**config.mk**
```make
export PLATFORM = ihp-sg13g2
export DESIGN_NAME = cs_resolve_pipe
export DESIGN_NICKNAME = d
export VERILOG_FILES = /design/src/rtl/cs_resolve_pipe.sv
export SDC_FILE = /design/constraint.sdc
export NUM_CORES = 1
export LEC_CHECK = 0
export ABC_AREA = 1
export BUFFER_PORTS_ARGS = -buffer_cell sg13g2_buf_4
export CAP_MARGIN = 20
export CORE_MARGIN = 35
export CORE_UTILIZATION = 43
export DETAILED_ROUTE_END_ITERATION = 8
export PLACE_DENSITY_LB_ADDON = 0.12
export SLEW_MARGIN = 20
export SYNTH_ARGS = -nofsm -noshare
export SYNTH_HDL_FRONTEND = slang
export SYNTH_SLANG_ARGS = --single-unit
```
**constraint.sdc**
```tcl
create_clock -name clk -period 1.3 [get_ports clk]
set_input_delay 0.13 -clock clk [delete_from_list [all_inputs] [get_ports clk]]
set_output_delay 0.13 -clock clk [all_outputs]
set_load 0.005 [all_outputs]
```
**src/rtl/cs_resolve_pipe.sv**
```systemverilog
// cs_resolve_pipe
// Resolves a carry-save pair (in_a, in_b) into one binary sum, SEG_W bits per
// pipeline stage. This keeps any single carry chain to one segment.
// A tag travels with each pair.
//
// Ports:
//   clk, rst_n            clock, asynchronous active-low reset
//   in_valid/in_ready     input handshake
//   in_a, in_b, in_tag    carry-save pair and its sideband tag
//   out_valid/out_ready   output handshake
//   out_sum               in_a + in_b, SIZE_I+1 bits (top bit is the final carry)
//   out_tag               tag of the pair that produced out_sum
//
// Handshake: a transfer happens on a rising edge where valid & ready are both
// high. The whole pipe moves together on adv = !out_valid | out_ready.
// in_ready is adv. It never looks at in_valid, and a held output freezes
// every stage.
module cs_resolve_pipe #(
  parameter int SIZE_I = 32,
  parameter int SEG_W  = 8,
  parameter int TAG_W  = 4,
  localparam int NUM_SEG = (SIZE_I + SEG_W - 1) / SEG_W,
  localparam int SIZE_O  = SIZE_I + 1
) (
  input  logic              clk,
  input  logic              rst_n,
  input  logic              in_valid,
  output logic              in_ready,
  input  logic [SIZE_I-1:0] in_a,
  input  logic [SIZE_I-1:0] in_b,
  input  logic [TAG_W-1:0]  in_tag,
  output logic              out_valid,
  input  logic              out_ready,
  output logic [SIZE_O-1:0] out_sum,
  output logic [TAG_W-1:0]  out_tag
);

  // Top bit index (exclusive) resolved once stage s has run.
  function automatic int seg_hi(input int s);
    return ((s + 1) * SEG_W < SIZE_I) ? (s + 1) * SEG_W : SIZE_I;
  endfunction

  // Offset of stage s's resolved bits inside the flat r_q vector.
  function automatic int res_off(input int s);
    int o = 0;
    for (int k = 0; k < s; k++) o += seg_hi(k);
    return o;
  endfunction

  // Offset of stage s's still-unresolved a/b bits inside the flat up_*_q vectors.
  function automatic int up_off(input int s);
    int o = 0;
    for (int k = 0; k < s; k++) o += SIZE_I - seg_hi(k);
    return o;
  endfunction

  localparam int RES_TOT = res_off(NUM_SEG);
  localparam int UP_TOT  = up_off(NUM_SEG);
  localparam int UP_W    = (UP_TOT > 0) ? UP_TOT : 1;
  localparam int RL      = res_off(NUM_SEG - 1);

  // Per-stage registers, flattened so each stage can read its predecessor.
  logic [NUM_SEG-1:0]       v_q;
  logic [NUM_SEG-1:0]       c_q;
  logic [NUM_SEG*TAG_W-1:0] t_q;
  logic [RES_TOT-1:0]       r_q;
  logic [UP_W-1:0]          up_a_q;
  logic [UP_W-1:0]          up_b_q;

  logic adv;

  assign adv      = !out_valid | out_ready;
  assign in_ready = adv;

  for (genvar s = 0; s < NUM_SEG; s++) begin : g_stage
    localparam int LO  = (s == 0) ? 0 : seg_hi(s - 1);
    localparam int HI  = seg_hi(s);
    localparam int SW  = HI - LO;
    localparam int REM = SIZE_I - HI;
    localparam int RO  = res_off(s);

    // src_*: the unresolved bits entering this stage; the low SW bits are
    // this stage's segment, the rest pass through.
    logic [SIZE_I-LO-1:0] src_a;
    logic [SIZE_I-LO-1:0] src_b;
    logic                 cin;
    logic                 prev_v;
    logic [TAG_W-1:0]     prev_t;
    logic [HI-1:0]        r_next;
    logic [SW:0]          seg_sum;
    logic                 load;

    logic                 v;
    logic                 c;
    logic [TAG_W-1:0]     t;
    logic [HI-1:0]        r;

    assign seg_sum = {1'b0, src_a[SW-1:0]} + {1'b0, src_b[SW-1:0]} + {{SW{1'b0}}, cin};

    if (s == 0) begin : g_first
      assign src_a  = in_a;
      assign src_b  = in_b;
      assign cin    = 1'b0;
      assign prev_v = in_valid;
      assign prev_t = in_tag;
      assign r_next = seg_sum[SW-1:0];
    end else begin : g_next
      localparam int PU = up_off(s - 1);
      localparam int PR = res_off(s - 1);
      assign src_a  = up_a_q[PU +: SIZE_I-LO];
      assign src_b  = up_b_q[PU +: SIZE_I-LO];
      assign cin    = c_q[s-1];
      assign prev_v = v_q[s-1];
      assign prev_t = t_q[(s-1)*TAG_W +: TAG_W];
      assign r_next = {seg_sum[SW-1:0], r_q[PR +: LO]};
    end

    // Data only loads behind a valid slot, so bubbles leave the data
    // registers (and therefore out_sum) untouched.
    assign load = adv & prev_v;

    always_ff @(posedge clk or negedge rst_n) begin
      if (!rst_n) begin
        v <= 1'b0;
        c <= 1'b0;
        t <= '0;
        r <= '0;
      end else begin
        if (adv) v <= prev_v;
        if (load) begin
          c <= seg_sum[SW];
          t <= prev_t;
          r <= r_next;
        end
      end
    end

    assign v_q[s]                 = v;
    assign c_q[s]                 = c;
    assign t_q[s*TAG_W +: TAG_W]  = t;
    assign r_q[RO +: HI]          = r;

    if (REM > 0) begin : g_up
      localparam int UO = up_off(s);
      logic [REM-1:0] ua;
      logic [REM-1:0] ub;

      always_ff @(posedge clk or negedge rst_n) begin
        if (!rst_n) begin
          ua <= '0;
          ub <= '0;
        end else if (load) begin
          ua <= src_a[SW +: REM];
          ub <= src_b[SW +: REM];
        end
      end

      assign up_a_q[UO +: REM] = ua;
      assign up_b_q[UO +: REM] = ub;
    end
  end

  // A single-stage pipe has no pass-through bits.
  if (UP_TOT == 0) begin : g_no_up
    assign up_a_q = '0;
    assign up_b_q = '0;
  end

  assign out_valid = v_q[NUM_SEG-1];
  assign out_tag   = t_q[(NUM_SEG-1)*TAG_W +: TAG_W];
  assign out_sum   = {c_q[NUM_SEG-1], r_q[RL +: SIZE_I]};

endmodule
```
; Yosys cells after proc, flatten, opt, wreduce, memory -nomap -nowiden
; Cells that the tools add are included.
[totals]
word_cells = 35
register_bits = 200
output_inout_bits = 39
inputBits = 72
[classes]
add_sub_neg = 7
n_reduce_logical = 1
bitwise = 5
[op_table]
columns = operator, count
row1 = adder 8 x 8 -> 9 bit, 4
row2 = adder 9 x 1 -> 9 bit, 3
row3 = bitwise AND 1 bit, 4
row4 = zero test 1 bit, 1
row5 = OR 1 bit, 1

; Depth between registers and ports, before layout
; Gate-level depths: netlist of run 1.
[logic_depth]
ltp_word = 3
depth_mapped = 18

; Least setup slack after synthesis of run 1
; OpenSTA, ideal clock, no wires.
[synth_timing]
path_type = register to register
start = reg g_stage[1].g_up.ua[0]
end = reg g_stage[2].c
stages_incl_launch_ff = 19
synth_period_minus_slack_ns = 1.182
arrival_time_ns = 1.065
setup_ns = 0.117
slack_ns = 0.118
required_ns = 1.183
path_buffers = 0
cell_sequence = dfrbpq_1 -> nor2_2 -> o21ai_1 -> nand2_1 -> nand2_2 -> nand2_1 -> nand2_2 -> nand2_2 -> nand2_2 -> nand2_1 -> nand2_1 -> nand2_2 -> nand2_2 -> nand2_2 -> nand2_1 -> nand2_2 -> nand2_2 -> nand2_2 -> nand2_1
[synth_via]
elab_chain_len = 2
[synth_rtl]
columns = item, line_no
row1 = "start, declared", 145  ; logic [REM-1:0] ua;
row2 = "start signal, assigned", 153  ; ua <= src_a[SW +: REM];
row3 = adder 8 x 8 -> 9 bit, 98  ; assign seg_sum = {1'b0, src_a[SW-1:0]} + {1'b0, src_b[SW-1:0]} + {{SW{1'b0}}, cin};
row4 = adder 9 x 1 -> 9 bit, 98
row5 = "end signal, assigned", 131  ; c <= seg_sum[SW];
row6 = "end, declared", 94  ; logic c;
; No other way between the ends.
; A chain may end at the register's enable or synchronous reset.

; Worst setup path in the final report of run 1
[layout_timing]
start = reg g_stage[0].g_up.ua[0]
end = reg g_stage[1].r[15]
[layout_via]
elab_chain_len = 2
[layout_rtl]
columns = item, line_no
row1 = "start, declared", 145
row2 = "start signal, assigned", 153
row3 = adder 8 x 8 -> 9 bit, 98
row4 = adder 9 x 1 -> 9 bit, 98
row5 = "end signal, assigned", 133  ; r <= r_next;
row6 = "end, declared", 96  ; logic [HI-1:0] r;
; No other way between the ends.

==> results of run 1 <==
what timing repair did:
item / in CTS / in global routing
endpoints found under the setup margin: 3 / 12
endpoints found under the hold margin: 56 / 0
gates resized for setup: 3 / 20
hold buffers: 53 / 0
setup buffers: 0 / 8
pin swaps: 2 / 6
final timing paths:
kind,start,to,slack [ps],cells past startpoint
worst min register to register,g_stage[0].t[3]$_DFFE_PN0P_,g_stage[1].t[3]$_DFFE_PN0P_,290,2
worst max-delay path,g_stage[0].g_up.ua[0]$_DFFE_PN0P_,g_stage[1].r[15]$_DFFE_PN0P_,80,17
worst min-delay path,in_a[7],g_stage[0].c$_DFFE_PN0P_,70,5
worst max register to register,g_stage[0].g_up.ua[0]$_DFFE_PN0P_,g_stage[1].r[15]$_DFFE_PN0P_,80,17
max in group asynchronous,rst_n,g_stage[3].r[15]$_DFFE_PN0P_,460,4
min in group asynchronous,rst_n,g_stage[0].g_up.ua[17]$_DFFE_PN0P_,350,2
critical path, stage by stage (launching register included):
cell	delay (ps)
sg13g2_dfrbpq_2	190
sg13g2_nor2_2	40
sg13g2_o21ai_1	130
sg13g2_nand2_1	90
sg13g2_nand2_2	50
sg13g2_nand2_2	50
sg13g2_nand2_2	50
sg13g2_nand2_2	50
sg13g2_nand2_2	40
sg13g2_nand2_2	50
sg13g2_nand2_2	50
sg13g2_nand2_2	50
sg13g2_nand2_2	40
sg13g2_nand2_2	50
sg13g2_nand2_2	40
sg13g2_nand2b_1	60
sg13g2_nand3_1	40
sg13g2_nand2_1	40
through the flow:
stage                     instance area (um2)  util, %  std cells  total power (W)  hold slack, ps
final                                   20600     58.3       1149           0.0238            66.6
after global routing                    20600     58.3       1149           0.0251            64.1
after CTS                               20500     57.9       1141           0.0239            46.8
after detailed placement                18000     51.1       1031           0.0183             282
after global placement                  18000     51.1       1030           0.0182             279
after floorplan                         15700        -        839           0.0160             227
power breakdown:
group	total, W	switching (W)	internal, W
combinational	0.00585	0.00285	0.00301
clock	0.00547	0.00180	0.00367
sequential	0.0125	0.000819	0.0117
total	0.0238	0.00547	0.0184
cells in the final DEF, fill, tap and decap left out:
cell type | netlist | final
sg13g2_xor2_1 | 22 | 22
sg13g2_inv_4 | 1 | 1
sg13g2_nand2b_2 | 1 | 1
sg13g2_nand3_1 | 11 | 11
sg13g2_nor2b_1 | 8 | 7
sg13g2_buf_1 | 26 | 93
sg13g2_dfrbpq_1 | 200 | 190
sg13g2_dlygate4sd3_1 | 0 | 53
sg13g2_a21oi_1 | 124 | 124
sg13g2_dfrbpq_2 | 0 | 10
sg13g2_xnor2_1 | 25 | 25
sg13g2_nor2_2 | 4 | 4
sg13g2_nand3b_1 | 1 | 1
sg13g2_buf_4 | 1 | 117
sg13g2_nand2_2 | 29 | 40
sg13g2_o21ai_1 | 30 | 30
sg13g2_buf_8 | 2 | 41
sg13g2_buf_16 | 0 | 16
sg13g2_mux2_1 | 47 | 47
sg13g2_nor2_1 | 130 | 130
sg13g2_nand2b_1 | 2 | 2
sg13g2_inv_1 | 71 | 79
sg13g2_nand2_1 | 87 | 76
sg13g2_inv_2 | 3 | 3
sg13g2_or2_1 | 3 | 3
sg13g2_nor2b_2 | 1 | 2
sg13g2_buf_2 | 10 | 21
layer usage:
| metal | GRT usage (%) | vias up | wire length, um |
|---|---|---|---|
| Metal3 | 9.60 | 20 | 13400 |
| Metal2 | 12.2 | 2575 | 14400 |
| Metal5 | 0 | - | 0 |
| Metal4 | 0 | 0 | 65 |
| Metal1 | - | 3469 | - |
cell families (layout without fill, tap and decap cells):
logic type                count (synthesis)  count (layout)
and+or+nand+nor                         277             277
xor gates and xnor gates                 47              47
buffers and inverters                   114             424
muxes                                    47              47
AOI/OAI and AO/OA                       154             154
DFF                                     200             200
flip-flops by register name, summed over array words and instances (netlist names):
name	flops
g_stage.v	3
g_stage.t	12
g_stage.c	4
out_tag	4
g_stage.g_up.ua	48
g_stage.r	80
g_stage.g_up.ub	48
out_valid	1
cell type report:
| class | count | area share, % |
|---|---|---|
| Clock inverter | 8 | 0.212 |
| Multi-Input combinational cell | 525 | 25.1 |
| Timing Repair Buffer | 292 | 17.6 |
| Clock buffer | 49 | 7.31 |
| Inverter | 75 | 2.04 |
| Sequential cell | 200 | 47.7 |
==> summary.md, run 1 <==
| Metric | Value |
|---|---|
| Result of the run | complete, but fails checks |
| Failing checks | fanout limit |
| Final routed DRC violation total | 0 |
| Critical path capture point type | register |
| Final TNS setup | 0 ps |
| Post-Syn Instances | 839 |
| CTS tree | done |
| Number of fill cells in the layout | 1814 |
| Via count of the first global-routing pass | 6585 |
| Clock transition at the register clock pins on the worst setup and hold paths after CTS | 30 ps |
| Placeable core region | 0.0353 mm2 |
| Global-route congestion overflow total | 0 |
| Post-synth net total | 911 |
| Minimum clock period | 1220 ps |
| Routed WL per cell | 24.3 um |
| First-pass GRT wire length | 42800 um |
| Largest clock skew in the final design | 6.55 ps |
| Site Rows | 49 |
| GP Congestion | 0.526 |
| Number of nets with antenna violations after detailed routing | 0 |
| Synth Cell Area | 0.0157 mm2 |
| Distinct cell type count of the synthesized netlist | 24 |
| Buffer depth of the longest clock path | 3 |
| Crit path DAT | 1480 ps |
| Crit share post-route | 94.0% |
| Sequential fraction of the synthesis area | 62.5% |
| Simple-gate share of the synthesized area | 14.0% |
| Pin count of the biggest net entering global routing | 17 |
| Biggest fanout along the worst timing path | 3 |
| Leading register cell type out of synthesis | sg13g2_dfrbpq_1 |
| Number of nets in the layout | 1215 |
| Path type of the worst min-delay path | in2reg |
| Die boundary width | 261 um |
| Worst Setup Slack, final | 78.0 ps |
| Dominant cell type by area after synthesis | sg13g2_dfrbpq_1 |
| Detailed Route Iter0 Violations | 184 |
| Required time at the worst-slack endpoint | 1560 ps |
| Die area | 0.0681 mm2 |
| Peak supply drop | 20200 uV |
| Number of I/O port buffers | 110 |
| Io pins | 111 |
| Combinational family with the most area after synthesis | simple AND/OR/NAND/NOR gates |
| Number of antenna violations at the first check in global routing | 0 |
| Antenna diodes | 0 |
| Power per Cell Area | 1160 mW/mm2 |
| TAP cells | 0 |
| Post-placement setup slack | -20.5 ps |
| Mean instance size in the synthesized netlist | 18.7 um2 |
| Synthesized-area fraction occupied by xor and xnor cells | 4.35% |
| Synthesis warning total | 1 |
| Top cells by area in the synthesized netlist | sg13g2_dfrbpq_1 (62%), sg13g2_a21oi_1 (7.2%), sg13g2_nor2_1 (6.0%) |
| Post-detailed-route via-to-cell ratio | 5.28 |
| Number of max-capacitance violations reported | 0 |
| Rel. slew slack | 90.4% |
| Register area | 0.00982 mm2 |
| Number of failing setup endpoints in the final timing report | 0 |
| Multi-input gate area | 0.00517 mm2 |
| Multiplexer area fraction after synthesis | 5.44% |
| Leading cell types by count after synthesis | sg13g2_dfrbpq_1 (200), sg13g2_nor2_1 (130), sg13g2_a21oi_1 (124), sg13g2_nand2_1 (87), sg13g2_inv_1 (71) |
| Worst-Skew Late Latency | 380 ps |
| Chip height | 261 um |
| Most common cell in the netlist | sg13g2_dfrbpq_1 |
| F_max | 0.818 GHz |
| Transition time at the pin with the least slew margin | 241 ps |
| Number of hold-slack violations in the final timing report | 0 |
| Routed WL | 27900 um |
| Number of clock sinks seen by CTS | 200 |
| Share of the synthesized area in the top cell type | 62.5% |
| Flip-flop and latch count after synthesis | 200 |
| Drt pass-1 iters | 4 |
| Synthesis-to-layout area growth | 31.2% |
| Worst setup path category | reg2reg |
| CP startpoint kind | register |
| Unrepaired setup endpoints after global routing | yes |
| Leakage | 1090 nW |
| Number of CTS-inserted buffers | 49 |
| Share of the synthesized area in compound gates (AO/OA/AOI/OAI) | 8.91% |
| Via Count | 6064 |
| Total count of max-transition violations in the final report | 0 |
| Pins over their fanout limit | 1 |
| CTS Root Buffer Type | sg13g2_buf_8 |
| DP Wirelength | 21300 um |
| Starting Density | 44.4% |
| Gr usage total | 5.40% |
| Max H-tree Level | 5 |
| Fraction of layout cells with a size suffix above 1 | 22.3% |
Note: power is estimated with default switching activity, not from simulation.
==> inputs of run 2 (changes only) <==
- clock period: 1.3 -> 1.4 ns (I/O delays scaled with it)
==> run 2 against run 1 <==
  * The flow still finishes with violations (fanout limit)
  * Combinational power decreased by 9.7%
  * Fmax decreased by 3.7%
  * Clock power decreased by 7.1%
==> summary.md, run 2 (synthesis results as in run 1) <==
| Metric | Value |
|---|---|
| Result of the run | complete, but fails checks |
| Failing checks | fanout limit |
| Transition time at the pin with the least slew margin | 238 ps (-3.39 ps) |
| Registers with the highest flip-flop counts | g_stage.r: 80 flops, g_stage.g_up.ua: 48 flops, g_stage.g_up.ub: 48 flops |
| Critical path buffer and inverter count | 0 (unchanged) |
| Power, Total | 0.0220 W (-7.8%) |
| Chip height | 261 um (unchanged) |
| TAP cells | 0 (unchanged) |
| Routed WL | 27800 um (-0.25%) |
| Largest clock skew in the final design | 5.49 ps (-1.06 ps) |
| Synthesis-to-layout area growth | 29.4% |
| Power per Cell Area | 1080 mW/mm2 (-6.5%) |
| DP Wirelength | 21300 um (+0.14%) |
| Cell count after placement | 1015 (-1.6%) |
| Die boundary width | 261 um (unchanged) |
| Most frequent cell on the critical path | sg13g2_nand2_2 |
| Placed cell areas | 0.0179 mm2 (-0.96%) |
| CTS tree | done |
| Utilization after layout | 57.5% (-0.77 points) |
| Die area | 0.0681 mm2 (unchanged) |
| Critical path capture point type | register |
| Total count of max-transition violations in the final report | 0 (unchanged) |
| Worst-Skew Late Latency | 380 ps (about the same) |
| Cell count of the worst reg-to-reg path | 17 (unchanged) |
| Final routed DRC violation total | 0 (unchanged) |
| Number of I/O port buffers | 110 (unchanged) |
| Via count of the first global-routing pass | 6550 (-0.53%) |
| Number of gates on the worst path with buffers counted | 17 (unchanged) |
| Buffer depth of the longest clock path | 3 (unchanged) |
| Path type of the worst min-delay path | in2reg |
| First-pass GRT wire length | 43500 um (+1.8%) |
| Post-detailed-route via-to-cell ratio | 5.32 (+0.82%) |
| Io pins | 111 (unchanged) |
| Biggest fanout along the worst timing path | 3 (unchanged) |
| Minimum clock period | 1270 ps (+46.6 ps) |
| Crit path DAT | 1520 ps (+40 ps) |
| Max reg flops | 80 (unchanged) |
| Pins over their fanout limit | 1 (unchanged) |
| Site Rows | 49 (unchanged) |
| Max H-tree Level | 5 (unchanged) |
| Slowest cell delay on critical path | 210 ps (+20 ps) |
| Detailed Route Iter0 Violations | 178 (-3.3%) |
| Final design instance area without fill | 0.0203 mm2 (-1.3%) |
| Final TNS setup | 0 ps (unchanged) |
| Number of fill cells in the layout | 1835 (+1.2%) |
| Via Count | 5986 (-1.3%) |
| Routed WL per cell | 24.7 um (+1.9%) |
| Fraction of layout cells with a size suffix above 1 | 21.3% (-0.95 points) |
| CP startpoint kind | register |
| Number of hold-slack violations in the final timing report | 0 (unchanged) |
| Number of antenna violations at the first check in global routing | 0 (unchanged) |
| Cell-by-cell listing of the critical path | xor2_1, nand2_1, nand2_2, nand2_1, nand2_2, nand2_2, nand2_2, nand2_1, nand2_1, nand2_2, nand2_2, nand2_2, nand2_1, nand2_2, nand2_2, nand2_2, nand2_1 |
| Worst setup path category | reg2reg |
| Required time at the worst-slack endpoint | 1660 ps (+100 ps) |
| Number of nets in the layout | 1191 (-2.0%) |
| Placeable core region | 0.0353 mm2 (unchanged) |
| Antenna diodes | 0 (unchanged) |
| Number of clock sinks seen by CTS | 200 (unchanged) |
| Leakage | 1100 nW (+1.1%) |
| Non-filler cells in the finished layout | 1125 (-2.1%) |
| Delay-heaviest family, CP | simple AND/OR/NAND/NOR gates |
| Number of nets with antenna violations after detailed routing | 0 (unchanged) |
| Most common library cell in the layout ignoring fill and taps | sg13g2_dfrbpq_1 |
| Number of max-capacitance violations reported | 0 (unchanged) |
| CTS Root Buffer Type | sg13g2_buf_8 |
| Hold path depth | 4 (-1) |
| Cell with the largest stage delay on the worst path | sg13g2_dfrbpq_1 |
| Pin count of the biggest net entering global routing | 17 (unchanged) |
| Peak supply drop | 15000 uV (-26%) |
| Rel. slew slack | 90.5% (+0.14 points) |
| Number of CTS-inserted buffers | 49 (unchanged) |
| Register with the most flip-flops | g_stage.r |
| Starting Density | 44.4% (unchanged) |
| Drt pass-1 iters | 4 (unchanged) |
| Crit share post-route | 90.6% (-3.4 points) |
| Gr usage total | 5.48% (+0.083 points) |
| Clock transition at the register clock pins on the worst setup and hold paths after CTS | 30 ps (about the same) |
| Commonest cells after routing, fill and taps aside | sg13g2_dfrbpq_1 (195), sg13g2_nor2_1 (130), sg13g2_a21oi_1 (124), sg13g2_buf_4 (116), sg13g2_nand2_1 (81) |
| Global-route congestion overflow total | 0 (unchanged) |
| Unrepaired setup endpoints after global routing | yes |
| F_max | 0.788 GHz (-3.7%) |
| GP Congestion | 0.525 (-0.29%) |
| Number of failing setup endpoints in the final timing report | 0 (unchanged) |
==> run 2: changes by cell type in the layout (fill, tap and decap cells not counted), sizes merged <==
cell / previous run / this run
dlygate4sd3: 53 / 52
buf: 288 / 265
==> run 2: report_power, final <==
part / total, W / internal (W) / switching (W)
Sequential: 0.0116 / 0.0108 / 0.000773
Combinational: 0.00528 / 0.00268 / 0.00260
Clock: 0.00508 / 0.00341 / 0.00167
Total: 0.0220 / 0.0169 / 0.00505
==> run 2: what timing repair did <==
action	in CTS	in global routing
resized for setup	0	11
endpoints found under the hold margin	52	0
setup endpoints to repair	0	5
hold buffers	52	0
setup buffers	0	1
==> run 2: through the flow <==
stage / worst slack (ps) / hold WS [ps]
global route: 0.133 / 23.8
global placement: 78.2 / 278
finish: 131 / 31.0
detailed placement: 66.7 / 280
CTS: 61.1 / 7.45
floorplan: 218 / 237
==> run 2: worst paths after layout <==
kind                                              startpoint                                 to  slack (ps)
min in group asynchronous                              rst_n  g_stage[0].g_up.ub[8]$_DFFE_PN0P_          70
hold / removal                                       in_a[0]        g_stage[0].r[0]$_DFFE_PN0P_          30
max in group asynchronous                              rst_n  g_stage[1].g_up.ua[7]$_DFFE_PN0P_         920
hold reg to reg                 g_stage[1].r[12]$_DFFE_PN0P_       g_stage[2].r[12]$_DFFE_PN0P_         290
setup reg to reg           g_stage[1].g_up.ua[1]$_DFFE_PN0P_           g_stage[2].c$_DFFE_PN0P_         130
setup / recovery           g_stage[1].g_up.ua[1]$_DFFE_PN0P_           g_stage[2].c$_DFFE_PN0P_         130
==> run 2: area by class of cell <==
| type | count | area [um2] | share of cell area (%) |
|---|---|---|---|
| sequential | 200 | 9810 | 48.3 |
| multi-input combinational | 525 | 5150 | 25.4 |
| timing repair buffer | 268 | 3380 | 16.6 |
| clock buffer | 49 | 1500 | 7.41 |
| inverter | 75 | 419 | 2.07 |
| clock inverter | 8 | 43.5 | 0.215 |
==> run 2: worst reg2reg max path, delay by kind of cell (launching register included) <==
| kind | cells | stage delay (ps) |
|---|---|---|
| XOR/XNOR | 1 | 150 |
| flip-flops | 1 | 210 |
| AND/OR/NAND/NOR | 16 | 820 |
==> run 2: layer usage <==
metal | track usage, % | up-vias | routed length, um
Metal2 | 12.8 | 2542 | 14500
Metal5 | 0 | - | 0
Metal4 | 0 | 0 | 134
Metal1 | - | 3422 | -
Metal3 | 9.39 | 22 | 13100
==> inputs of run 3 (changes only) <==
- SKIP_LAST_GASP: not set -> 1
- clock period: 1.4 -> 1.55 ns (I/O delays scaled with it)
==> run 3 against run 2 <==
  * The run still ends with fanout limit unresolved
  * Worst hold slack gained 41 ps
  * Wire length grew 1.9%
  * First-iteration DRC count shrank 12%
  * Design area is essentially flat
  * Sequential share of layout area shrank 0.088 points
  * Final cell count is essentially flat
  * Fmax shrank 5.5%
  * Largest power group unchanged
  * Highest routed layer unchanged
==> summary.md, run 3 (synthesis results as in run 1) <==
| Metric | Value |
|---|---|
| Failing checks | fanout limit |
| Cell-by-cell listing of the critical path | nor2_2, o21ai_1, nand2_1, nand2_2, nand2_2, nand2_1, nand2_2, nand2_2, nand2_1, nand2_1, nand2_2, nand2_2, nand2_2, nand2_2, nand2_2, nand3_1, nand2_1 |
| Worst setup path category | reg2reg |
| Critical path buffer and inverter count | 0 (unchanged) |
| Reg-to-reg critical path endpoint | g_stage[3].r[31]$_DFFE_PN0P_ |
| Io pins | 111 (unchanged) |
| Via count of the first global-routing pass | 6442 (-1.6%) |
| Largest clock skew in the final design | 8.14 ps (+2.66 ps) |
| CTS Root Buffer Type | sg13g2_buf_8 |
| Antenna diodes | 0 (unchanged) |
| Worst-Skew Late Latency | 370 ps (about the same) |
| Final TNS setup | 0 ps (unchanged) |
| Die boundary width | 261 um (unchanged) |
| Registers with the highest flip-flop counts | g_stage.r: 80 flops, g_stage.g_up.ua: 48 flops, g_stage.g_up.ub: 48 flops |
| Pins over their fanout limit | 1 (unchanged) |
| Number of clock sinks seen by CTS | 200 (unchanged) |
| Commonest cells after routing, fill and taps aside | sg13g2_dfrbpq_1 (200), sg13g2_nor2_1 (130), sg13g2_a21oi_1 (124), sg13g2_buf_4 (114), sg13g2_nand2_1 (87) |
| Total count of max-transition violations in the final report | 0 (unchanged) |
| Hold EP | g_stage[0].r[0]$_DFFE_PN0P_ |
| Die area | 0.0681 mm2 (unchanged) |
| TAP cells | 0 (unchanged) |
| Gr usage total | 5.53% (+0.052 points) |
| Number of nets with antenna violations after detailed routing | 0 (unchanged) |
| Drt pass-1 iters | 4 (unchanged) |
| Path type of the worst min-delay path | in2reg |
| Cell count after placement | 1017 (+0.20%) |
| Number of max-capacitance violations reported | 0 (unchanged) |
| Cell with the largest stage delay on the worst path | sg13g2_dfrbpq_1 |
| Number of CTS-inserted buffers | 49 (unchanged) |
| Number of fill cells in the layout | 1817 (-0.98%) |
| Routed WL per cell | 25.2 um (+1.8%) |
| Routed WL | 28300 um (+1.9%) |
| Minimum clock period | 1340 ps (+73.4 ps) |
| Result of the run | complete, but fails checks |
| Most common library cell in the layout ignoring fill and taps | sg13g2_dfrbpq_1 |
| Crit path DAT | 1600 ps (+80 ps) |
| F_max | 0.745 GHz (-5.5%) |
| Max H-tree Level | 5 (unchanged) |
| Max reg flops | 80 (unchanged) |
| Final routed DRC violation total | 0 (unchanged) |
| Reg2Reg Launch Point | g_stage[2].g_up.ua[0]$_DFFE_PN0P_ |
| Unrepaired setup endpoints after global routing | no |
| Number of hold-slack violations in the final timing report | 0 (unchanged) |
| Power per Cell Area | 978 mW/mm2 (-9.7%) |
| Starting Density | 44.4% (unchanged) |
| Required time at the worst-slack endpoint | 1800 ps (+140 ps) |
| Number of I/O port buffers | 110 (unchanged) |
| Hold path depth | 4 (unchanged) |
| Buffer depth of the longest clock path | 3 (unchanged) |
| CTS tree | done |
| Placeable core region | 0.0353 mm2 (unchanged) |
| Clock transition at the register clock pins on the worst setup and hold paths after CTS | 30 ps (about the same) |
| Rel. slew slack | 83.9% (-6.6 points) |
| Critical path capture point type | register |
| Fraction of layout cells with a size suffix above 1 | 20.1% (-1.3 points) |
| Worst Setup Slack, final | 208 ps (+76.6 ps) |
| Register with the most flip-flops | g_stage.r |
| Utilization after layout | 57.6% (about the same) |
| Number of failing setup endpoints in the final timing report | 0 (unchanged) |
| Site Rows | 49 (unchanged) |
| Post-detailed-route via-to-cell ratio | 5.31 (-0.22%) |
| Slowest cell delay on critical path | 190 ps (-20 ps) |
| Via Count | 5978 (-0.13%) |
| DP Wirelength | 21500 um (+0.77%) |
| GP Congestion | 0.525 (about the same) |
| Chip height | 261 um (unchanged) |
| First-pass GRT wire length | 43700 um (+0.51%) |
| CP startpoint kind | register |
| Biggest fanout along the worst timing path | 3 (unchanged) |
| Non-filler cells in the finished layout | 1126 (+0.089%) |
| Crit share post-route | 86.6% (-4.0 points) |
| Global-route congestion overflow total | 0 (unchanged) |
| Hold path start | in_a[0] |
| Register-to-register setup slack | 210 ps (+80 ps) |
| Pin count of the biggest net entering global routing | 17 (unchanged) |
| Synthesis-to-layout area growth | 29.5% (about the same) |
| Transition time at the pin with the least slew margin | 404 ps (+166 ps) |
| Detailed Route Iter0 Violations | 157 (-12%) |
| Number of nets in the layout | 1192 (+0.084%) |
| Peak supply drop | 11500 uV (-23%) |
| Leakage | 1110 nW (+0.28%) |
| Delay-heaviest family, CP | simple AND/OR/NAND/NOR gates |
| Most frequent cell on the critical path | sg13g2_nand2_2 |
| Cell count of the worst reg-to-reg path | 17 (unchanged) |
| Number of antenna violations at the first check in global routing | 0 (unchanged) |
| Post-placement setup slack | 198 ps (+131 ps) |
run 3: cell count changes in the layout (fill, tap and decap cells not counted), sizes merged:
cell / previous run / this run
buf: 265 / 266
run 3: per-layer routing:
| layer | global-route usage, % | vias up | wire length, um |
|---|---|---|---|
| Metal5 | 0 | - | 0 |
| Metal3 | 9.62 | 16 | 13500 |
| Metal1 | - | 3419 | - |
| Metal4 | 0 | 0 | 116 |
| Metal2 | 12.8 | 2543 | 14800 |
run 3: how the worst max path moves through the flow:
stage / from / to / depth (start not counted)
global route: g_stage[0].g_up.ua[0]$_DFFE_PN0P_ / g_stage[1].r[15]$_DFFE_PN0P_ / 17
floorplan: g_stage[1].g_up.ua[0]$_DFFE_PN0P_ / g_stage[2].c$_DFFE_PN0P_ / 18
global placement: in_a[1] / g_stage[0].r[7]$_DFFE_PN0P_ / 13
detailed placement: in_a[1] / g_stage[0].r[7]$_DFFE_PN0P_ / 13
finish: g_stage[2].g_up.ua[0]$_DFFE_PN0P_ / g_stage[3].r[31]$_DFFE_PN0P_ / 17
CTS: g_stage[2].g_up.ua[0]$_DFFE_PN0P_ / g_stage[3].r[31]$_DFFE_PN0P_ / 17
run 3: stage by stage:
stage | hold slack (ps) | total power [W] | instance area, um2
5_1_grt | 63.2 | 0.0210 | 20300
6_report | 71.6 | 0.0199 | 20300
3_5_place_dp | 279 | 0.0153 | 17900
3_3_place_gp | 277 | 0.0152 | 17900
2_1_floorplan | 252 | 0.0134 | 15700
4_1_cts | 54.2 | 0.0201 | 20300
run 3: layout make-up:
cell class	count	area (um2)	area share, %
clock buffers	49	1500	7.40
inverters	75	419	2.06
clock inverters	8	43.5	0.214
multi-input cells	525	5120	25.2
repair buffers	269	3430	16.9
flip-flops and latches	200	9800	48.2
run 3: tightest hold or removal path: cells and delay by family:
family	cells	cell delay [ps]
buffers and inverters	1	60
AND/OR/NAND/NOR	1	50
AO/OA/AOI/OAI	2	110
run 3: report_power, final:
group / internal, W / switching (W) / total, W
logic: 0.00243 / 0.00233 / 0.00477
registers: 0.00978 / 0.000705 / 0.0105
clock network: 0.00308 / 0.00154 / 0.00462
run 3: timing repair:
| item | 4_1_cts | 5_1_grt |
|---|---|---|
| setup endpoints to repair | 0 | 0 |
| hold endpoints to repair | 52 | 0 |
| hold buffers | 52 | 0 |
| resized for setup | 0 | 0 |
| setup buffers | 0 | 0 |
